## src/rtl/divider_seq.sv

```systemverilog
// Sequential restoring divider: 2W-bit dividend / W-bit divisor, one quotient bit per clock.
// Optional macro DIVIDER_DZ_FAST_EN: a zero divisor skips the RUN steps (latency 1).
module divider_seq #(
   parameter int unsigned W = 4
) (
   input  logic           clk,
   input  logic           rst_n,
   input  logic           in_valid,
   output logic           in_ready,
   input  logic [2*W-1:0] x,
   input  logic [W-1:0]   d,
   output logic           out_valid,
   input  logic           out_ready,
   output logic [2*W-1:0] q,
   output logic [W-1:0]   r,
   output logic           dz
);

   localparam int unsigned Steps = 2 * W;
   localparam int unsigned CntW  = $clog2(Steps);
   localparam logic [CntW-1:0] LastStep = CntW'(Steps - 1);

   typedef enum logic [1:0] {StIdle, StRun, StDone} state_e;

   state_e         state_q, state_d;
   // x_q shifts dividend bits out of the top while quotient bits enter at the bottom.
   logic [2*W-1:0] x_q, x_d;
   logic [W-1:0]   d_q, d_d;
   logic [W-1:0]   pr_q, pr_d;
   logic [CntW-1:0] cnt_q, cnt_d;
   logic [2*W-1:0] q_q, q_d;
   logic [W-1:0]   r_q, r_d;
   logic           dz_q, dz_d;

   logic [W:0]     pr_shift;
   logic           take;
   logic [W-1:0]   pr_next;
   logic [2*W-1:0] quo_next;
   logic           dz_skip;

   // The remainder stays below d, so it fits W bits; only the shifted value needs W+1.
   assign pr_shift = {pr_q, x_q[2*W-1]};
   assign take     = (pr_shift >= {1'b0, d_q});
   assign pr_next  = take ? (pr_shift[W-1:0] - d_q) : pr_shift[W-1:0];
   assign quo_next = {x_q[2*W-2:0], take};

`ifdef DIVIDER_DZ_FAST_EN
   assign dz_skip = (d_q == '0);
`else
   assign dz_skip = 1'b0;
`endif

   always_comb begin
      state_d = state_q;
      x_d     = x_q;
      d_d     = d_q;
      pr_d    = pr_q;
      cnt_d   = cnt_q;
      q_d     = q_q;
      r_d     = r_q;
      dz_d    = dz_q;
      case (state_q)
         StIdle: begin
            if (in_valid) begin
               x_d     = x;
               d_d     = d;
               pr_d    = '0;
               cnt_d   = '0;
               state_d = StRun;
            end
         end
         StRun: begin
            if (dz_skip) begin
               q_d     = '1;
               r_d     = '0;
               dz_d    = 1'b1;
               state_d = StDone;
            end else begin
               x_d   = quo_next;
               pr_d  = pr_next;
               cnt_d = cnt_q + 1'b1;
               if (cnt_q == LastStep) begin
                  state_d = StDone;
                  if (d_q == '0) begin
                     q_d  = '1;
                     r_d  = '0;
                     dz_d = 1'b1;
                  end else begin
                     q_d  = quo_next;
                     r_d  = pr_next;
                     dz_d = 1'b0;
                  end
               end
            end
         end
         StDone: begin
            if (out_ready) begin
               state_d = StIdle;
            end
         end
         default: state_d = StIdle;
      endcase
   end

   always_ff @(posedge clk or negedge rst_n) begin
      if (!rst_n) begin
         state_q <= StIdle;
         x_q     <= '0;
         d_q     <= '0;
         pr_q    <= '0;
         cnt_q   <= '0;
         q_q     <= '0;
         r_q     <= '0;
         dz_q    <= 1'b0;
      end else begin
         state_q <= state_d;
         x_q     <= x_d;
         d_q     <= d_d;
         pr_q    <= pr_d;
         cnt_q   <= cnt_d;
         q_q     <= q_d;
         r_q     <= r_d;
         dz_q    <= dz_d;
      end
   end

   assign in_ready  = (state_q == StIdle);
   assign out_valid = (state_q == StDone);
   assign q         = q_q;
   assign r         = r_q;
   assign dz        = dz_q;

endmodule

```

## config.mk

```make
export PLATFORM = asap7
export DESIGN_NAME = divider_seq
export DESIGN_NICKNAME = d
export VERILOG_FILES = /design/src/rtl/divider_seq.sv
export SDC_FILE = /design/constraint.sdc
export NUM_CORES = 1
export LEC_CHECK = 0
export BUFFER_PORTS_ARGS = -buffer_cell BUFx3_ASAP7_75t_R
export CORE_MARGIN = 2
export CORE_UTILIZATION = 50
export CORNER = WC
export CTS_CLUSTER_DIAMETER = 25
export DETAILED_ROUTE_END_ITERATION = 8
export PLACE_DENSITY_LB_ADDON = 0.25
export SETUP_SLACK_MARGIN = 5.0
export SLEW_MARGIN = 5
export SYNTH_ARGS = -nofsm -noshare
export SYNTH_HDL_FRONTEND = slang
export SYNTH_SLANG_ARGS = --single-unit
```

## constraint.sdc

```tcl
# times in ps, capacitances in fF
create_clock -name clk -period 590 [get_ports clk]
set_clock_uncertainty 15 [all_clocks]
set_input_delay 118 -clock clk [delete_from_list [all_inputs] [get_ports clk]]
set_output_delay 118 -clock clk [all_outputs]
set_load 0.5 [all_outputs]
```

==> results.yml, run 1 <==
synth:
  ys_seq_area_share_pct: 50.98
  synth.top_cells.by_count: "DFFASRHQNx1 (34), INVx1 (23), NAND2x1 (14)"
  synth.area.top_cells: "DFFASRHQNx1 (51%), NAND2x1 (4.8%), AOI22x1 (4.6%), OA211x2 (4.2%), INVx1 (4.0%)"
  netlist_instances: 166
  syn_area_um2: 25.28
  yosysMostFrequentCell: "DFFASRHQNx1"
  synth_cell_types: 27
  synth_warnings: 1
  avgSynthCellArea_um2: 0.1523
  yosys.area.top_type: "DFFASRHQNx1"
  ys_seq_elements: 34
  synth_ff_type: "DFFASRHQNx1"
  synthDominantCellAreaShare_pct: 50.98
  async_reset_ff_share_pct: 100.0
setup_path:
  startpoint: "state_q[0]$_DFFE_PN0P_"
  critPathLaunchType: "flop"
  path_class: "reg2reg"
  ff2ff_setup_slack_ps: 109
  crit-reg2reg-launch: "state_q[0]$_DFFE_PN0P_"
  arrival_ps: 506
  required_ps: 615
  endpoint: "r[3]$_DFFE_PN0P_"
  endpoint_kind: "flop"
  r2r_end: "r[3]$_DFFE_PN0P_"
  crit_fanout: 10
  rr_worst_depth: 6
layout:
  n_fill_cell: 274
  antenna_cells: 0
  syn_to_final_growth_pct: 21.16
  postLayoutCoreUtil_pct: 64.65
  fin_nets: 244
  final_area_um2: 30.63
  layout-drive-gt1-share_pct: 28.19
place:
  place_hpwl_um: 357.4
  finalWeightedCongestion: 0.5211
  io_buffer_count: 30
  postPlaceCellArea_um2: 30.12
sta:
  holdWs_ps: 42.41
  hold_viol_final: 0
  period_share_pct: 81.45
  setup_viol: 0
  fin_crit_ps: 480.6
  drv_slew: 0
  worstMarginPinSlew_ps: 174.4
  rsz0062_at_grt: "no"
  fmax_mhz: 2081
  tns_ps: 0
  relSlewSlack_pct: 45.49
cts:
  clk_path_buf_depth: 2
  cts_setup_buffers: 0
  cts_buffers: 5
  insertion_delay_ps: 74
  cts_hold_buf: 0
  htree_levels: 2
  cts_root_buf: "BUFx2"
  cts_resized: 0
  clock-sinks: 34
  clk_pin_slew_ps: 44
  cts_tree: "done"
grt:
  use_m3_pct: 8.430
  grt-busiest-layer: "M2"
  grt_pass1_vias: 1505
  track_usage_pct: 4.753
  grt_overflow: 0
  grt_pass1_wl_um: 764
  use_m2_pct: 11.09
  grt_util_m4_pct: 2.250
  grt_max_degree: 35
run:
  maxCapViolations: 0
floorplanning:
  core-area_um2: 47.39
  floorplan.io_pins: 31
  die_x_um: 11.11
  dieArea_um2: 123.4
  start_util_pct: 53.35
  die_y_um: 11.11
  row_count: 25
routing:
  via_count: 1669
  vias_per_cell: 6.025
  drc: 0
  ant_nets: 0
  wire_per_inst_um: 1.653
  drt-initial-drc-count: 69
  wl_um: 458
  firstDrtPassIters: 3
outcome:
  outcome: "completed"
power:
  power_density_nw_per_um2: 9773
  power_uw: 299.4
  max-vdd-ir-drop_mv: 2.146
  p_leak_uw: 0.2550
min_path:
  hold_path_class: "in2async"
how the worst min path moves through the flow:
stage,endpoint,cells past startpoint
5_1_grt,q[6]$_DFFE_PN0P_,1
4_1_cts,q[6]$_DFFE_PN0P_,1
3_3_place_gp,q[7]$_DFFE_PN0P_,1
6_report,q[6]$_DFFE_PN0P_,1
3_5_place_dp,r[3]$_DFFE_PN0P_,1
2_1_floorplan,r[3]$_DFFE_PN0P_,1
layer usage:
metal,vias up,wire length (µm)
M7,-,0
M1,641,-
M3,97,209
M6,0,0
M2,909,176
M4,22,50
M5,0,21
sequential cells by signal, summed over array words and instances (netlist names):
name and cells:
cnt_q 3, pr_q 4, q 8, state_q 2, d_q 4, r 4
dz 1, x_q 8
critical path: stages (launching register included):
cell	delay, ps
DFFASRHQNx1	125
INVx2	43
NAND2x1	23
OR4x1	109
NOR2x2	60
INVx1	43
OAI22x1	26
layout by cell type (no fill, tap or decap):
master       count
AND2x2           4
AND3x1           3
AND4x1           1
AO21x1          11
AO221x1          1
AO22x1           3
AO32x1           2
AOI21x1          7
AOI22x1          8
BUFx2            9
BUFx3           30
DFFASRHQNx1     34
FAx1             1
INVx1           23
INVx2            4
NAND2x1         14
NOR2x1           6
NOR2x2           1
OA211x2          9
OA21x2           5
OAI21x1          4
OAI22x1          5
OR3x1            1
OR4x1            4
TIEHIx1         34
XNOR2x1          1
XOR2x2           2
stage by stage:
stage,std cells,setup WS [ps]
6_report,277,109.4
3_5_place_dp,270,117.1
3_3_place_gp,270,124.8
2_1_floorplan,199,160.5
5_1_grt,277,93.54
4_1_cts,277,109.6
cells by family (layout without fill, tap and decap cells):
logic type / count (synthesis) / count (layout) / share of synthesized area (%)
buf+inv: 38 / 66 / 8.189
other cells: 1 / 34 / 0.1730
simple gates: 34 / 34 / 12.28
fa+ha+maj: 1 / 1 / 0.8074
xor+xnor: 3 / 3 / 1.961
flops: 34 / 34 / 50.98
compound gates: 55 / 55 / 25.61
final cells by class:
class                   count  area [µm²]  area share (%)
clock buffers               7      0.5103           1.666
inverters                  27       1.239           4.046
multi-input cells          93       10.28           33.56
flip-flops and latches     34       12.89           42.08
well taps                  50       1.458           4.760
tie cells                  34       1.487           4.855
repair buffers             32       2.770           9.043
power by group:
group	switching [µW]	internal, µW	total (µW)
logic	70.1	80.1	150
clock network	15.9	9.33	25.2
registers	30.0	93.6	124
total	116	183	299
(Power assumes the default switching activity.)
==> run 2, diff against run 1 <==
--- a/config.mk
+++ b/config.mk
@@ -5,6 +5,7 @@
 export SDC_FILE = /design/constraint.sdc
 export NUM_CORES = 1
 export LEC_CHECK = 0
+export ABC_AREA = 1
 export BUFFER_PORTS_ARGS = -buffer_cell BUFx3_ASAP7_75t_R
 export CORE_MARGIN = 2
 export CORE_UTILIZATION = 50
==> constraint.sdc (replaced) <==
# times in ps, capacitances in fF
create_clock -name clk -period 490 [get_ports clk]
set_clock_uncertainty 15 [all_clocks]
set_input_delay 98 -clock clk [delete_from_list [all_inputs] [get_ports clk]]
set_output_delay 98 -clock clk [all_outputs]
set_load 0.5 [all_outputs]
==> run 2 against run 1 <==
Count of clock-buffer cells in the layout fell by 2. Fmax rose by 6.0%. Synthesized area rose by 3.9%. Sequential share of layout area fell by 1.9 points. Sequential cell count did not move. Total power rose by 31%. Die area rose by 2.5%. Global-route usage fell by 0.38 points. Routed wire length fell by 5.5%. Combinational power rose by 47%.
==> results.yml, run 2 <==
synth:
  synth_warnings: 1
  syn_area_um2: 26.26
  synthDominantCellAreaShare_pct: 49.08
  synth.top_cells.by_count: "INVx1 (36), DFFASRHQNx1 (34), AO21x1 (24)"
  synth.area.top_cells: "DFFASRHQNx1 (49%), AO21x1 (8.0%), INVx1 (6.0%), OAI21x1 (5.8%), NAND2x1 (5.7%)"
  synth_ff_type: "DFFASRHQNx1"
  ys_seq_area_share_pct: 49.08
  netlist_instances: 184
  avgSynthCellArea_um2: 0.1427
  yosysMostFrequentCell: "INVx1"
  ys_seq_elements: 34
  async_reset_ff_share_pct: 100.0
  yosys.area.top_type: "DFFASRHQNx1"
  synth_cell_types: 25
routing:
  dr.max_layer_used: "M5"
  m2_length_um: 179
  vias_per_cell: 5.430
  wl_m4_um: 37
  drc: 0
  via_count: 1656
  ant_nets: 0
  firstDrtPassIters: 3
  wire_per_inst_um: 1.420
  drt-initial-drc-count: 15
  wl_um: 433
  dr_wl_m3_um: 193
sta:
  relSlewSlack_pct: 32.39
  rsz0062_at_grt: "no"
  tns_ps: 0
  fmax_mhz: 2205
  fin_crit_ps: 453.6
  worstMarginPinSlew_ps: 216.3
  hold_viol_final: 0
  setup_viol: 0
  drv_slew: 0
  period_share_pct: 92.57
cts:
  clk_path_buf_depth: 2
  cts_buffers: 5
  insertion_delay_ps: 80
  cts_tree: "done"
  cts_resized: 0
  cts_root_buf: "BUFx2"
  clock-sinks: 34
  cts_setup_buffers: 0
  htree_levels: 2
  clk_pin_slew_ps: 56
  cts_hold_buf: 0
run:
  maxCapViolations: 0
floorplanning:
  die_y_um: 11.25
  start_util_pct: 52.08
  row_count: 26
  dieArea_um2: 126.5
  core-area_um2: 50.42
  die_x_um: 11.25
  floorplan.io_pins: 31
layout:
  final_common_cell: "INVx1"
  fin_cells: 305
  layout-drive-gt1-share_pct: 27.27
  regArea_um2: 12.89
  final_area_um2: 32.11
  syn_to_final_growth_pct: 22.26
  final_cell_mix: "INVx1 (36), DFFASRHQNx1 (34), TIEHIx1 (34)"
  fin_nets: 269
  multi_input_area_um2: 10.70
  n_fill_cell: 285
  antenna_cells: 0
power:
  p_leak_uw: 0.2730
  power_density_nw_per_um2: 12250
  max-vdd-ir-drop_mv: 2.583
setup_path:
  crit-reg2reg-launch: "d_q[2]$_DFFE_PN0P_"
  path_class: "reg2reg"
  worst_path_max_delay_cell: "DFFASRHQNx1"
  cp_common_cell: "OAI21x1"
  required_ps: 523
  critPathBufInv: 1
  cp_top_family: "compound AO/OA/AOI/OAI gates"
  ff2ff_setup_slack_ps: 36
  endpoint_kind: "flop"
  crit_fanout: 10
  critPathLaunchType: "flop"
  path_cells: "INVx1 -> NAND2x1 -> NAND2x1 -> OAI21x1 -> AOI21x1 -> OAI21x1 -> OAI21x1"
  arrival_ps: 486
  r2r_end: "pr_q[1]$_DFFE_PN0P_"
  crit_path_max_incr_delay_ps: 117
  rr_worst_depth: 7
place:
  finalWeightedCongestion: 0.5311
  io_buffer_count: 30
  placedCellCount: 297
  postPlaceCellArea_um2: 31.49
  place_hpwl_um: 344.5
grt:
  grt_pass1_vias: 1536
  grt_max_degree: 35
  track_usage_pct: 4.369
  grt_overflow: 0
  grt_pass1_wl_um: 709
outcome:
  outcome: "completed"
min_path:
  hold_path_class: "in2async"
-- run 2: changes by cell type after synthesis, moves of 3 or more --
cell | previous run | this run
BUFx2 | 9 | 6
AOI21x1 | 7 | 1
OR4x1 | 4 | 1
OAI22x1 | 5 | 0
AO22x1 | 3 | 0
NOR2x1 | 6 | 11
NAND2x1 | 14 | 17
INVx1 | 23 | 36
AO21x1 | 11 | 24
OA211x2 | 9 | 0
NAND2x2 | 0 | 5
OAI21x1 | 4 | 13
-- run 2: power by group --
group,internal [µW],leakage [µW],switching [µW]
registers,113,0.0823,26.3
clock network,10.7,0.00860,23.6
logic,110,0.182,110
total,233,0.273,160
-- run 2: cell families (layout without fill, tap and decap cells) --
group	after synthesis	in the layout	share of synthesized area [%]
other cells	1	34	0.1666
simple gates	41	41	15.05
fa+ha+maj	1	1	0.7773
compound gates	55	55	22.49
xor+xnor	4	4	2.443
flops	34	34	49.08
buf+inv	48	84	9.994
-- run 2: area by class of cell --
type / instances / area share (%)
inverters: 40 / 5.722
tie cells: 34 / 4.632
repair buffers: 36 / 9.537
clock inverters: 3 / 0.7720
well taps: 52 / 4.723
clock buffers: 5 / 1.135
multi-input cells: 101 / 33.33
flip-flops and latches: 34 / 40.15
-- run 2: metrics by stage --
step	util, %	hold WS, ps	worst slack (ps)	power, µW
finish	63.68	13.27	36.41	393.4
global route	63.68	12.44	15.74	412.6
CTS	63.68	14.60	33.71	395.9
detailed placement	62.46	69.45	41.14	363.3
global placement	62.46	68.67	54.46	359.8
floorplan	-	54.75	100.6	329.7
-- run 2: layer usage --
metal,vias to the layer above,global-route usage (%)
M7,-,0
M6,0,0
M5,0,1.979
M4,21,2.149
M3,77,7.753
M2,884,9.700
M1,674,-
-- run 2: worst max path at each step --
stage                        from                  end  slack (ps)  cells after the start
2_1_floorplan  x_q[7]$_DFFE_PN0P_  pr_q[0]$_DFFE_PN0P_         101                      8
3_3_place_gp   d_q[2]$_DFFE_PN0P_  pr_q[1]$_DFFE_PN0P_          54                      7
3_5_place_dp   d_q[2]$_DFFE_PN0P_  pr_q[1]$_DFFE_PN0P_          41                      7
4_1_cts        d_q[2]$_DFFE_PN0P_  pr_q[1]$_DFFE_PN0P_          34                      7
5_1_grt        d_q[2]$_DFFE_PN0P_  pr_q[3]$_DFFE_PN0P_          16                      7
6_report       d_q[2]$_DFFE_PN0P_  pr_q[1]$_DFFE_PN0P_          36                      7
-- run 2: worst reg2reg max path, delay by kind of cell, from the launching register on --
family                 cells  stage delay, ps
flip-flops                 1             117
AND/OR/NAND/NOR            2              55
buffers and inverters      1              32
AO/OA/AOI/OAI              4             205
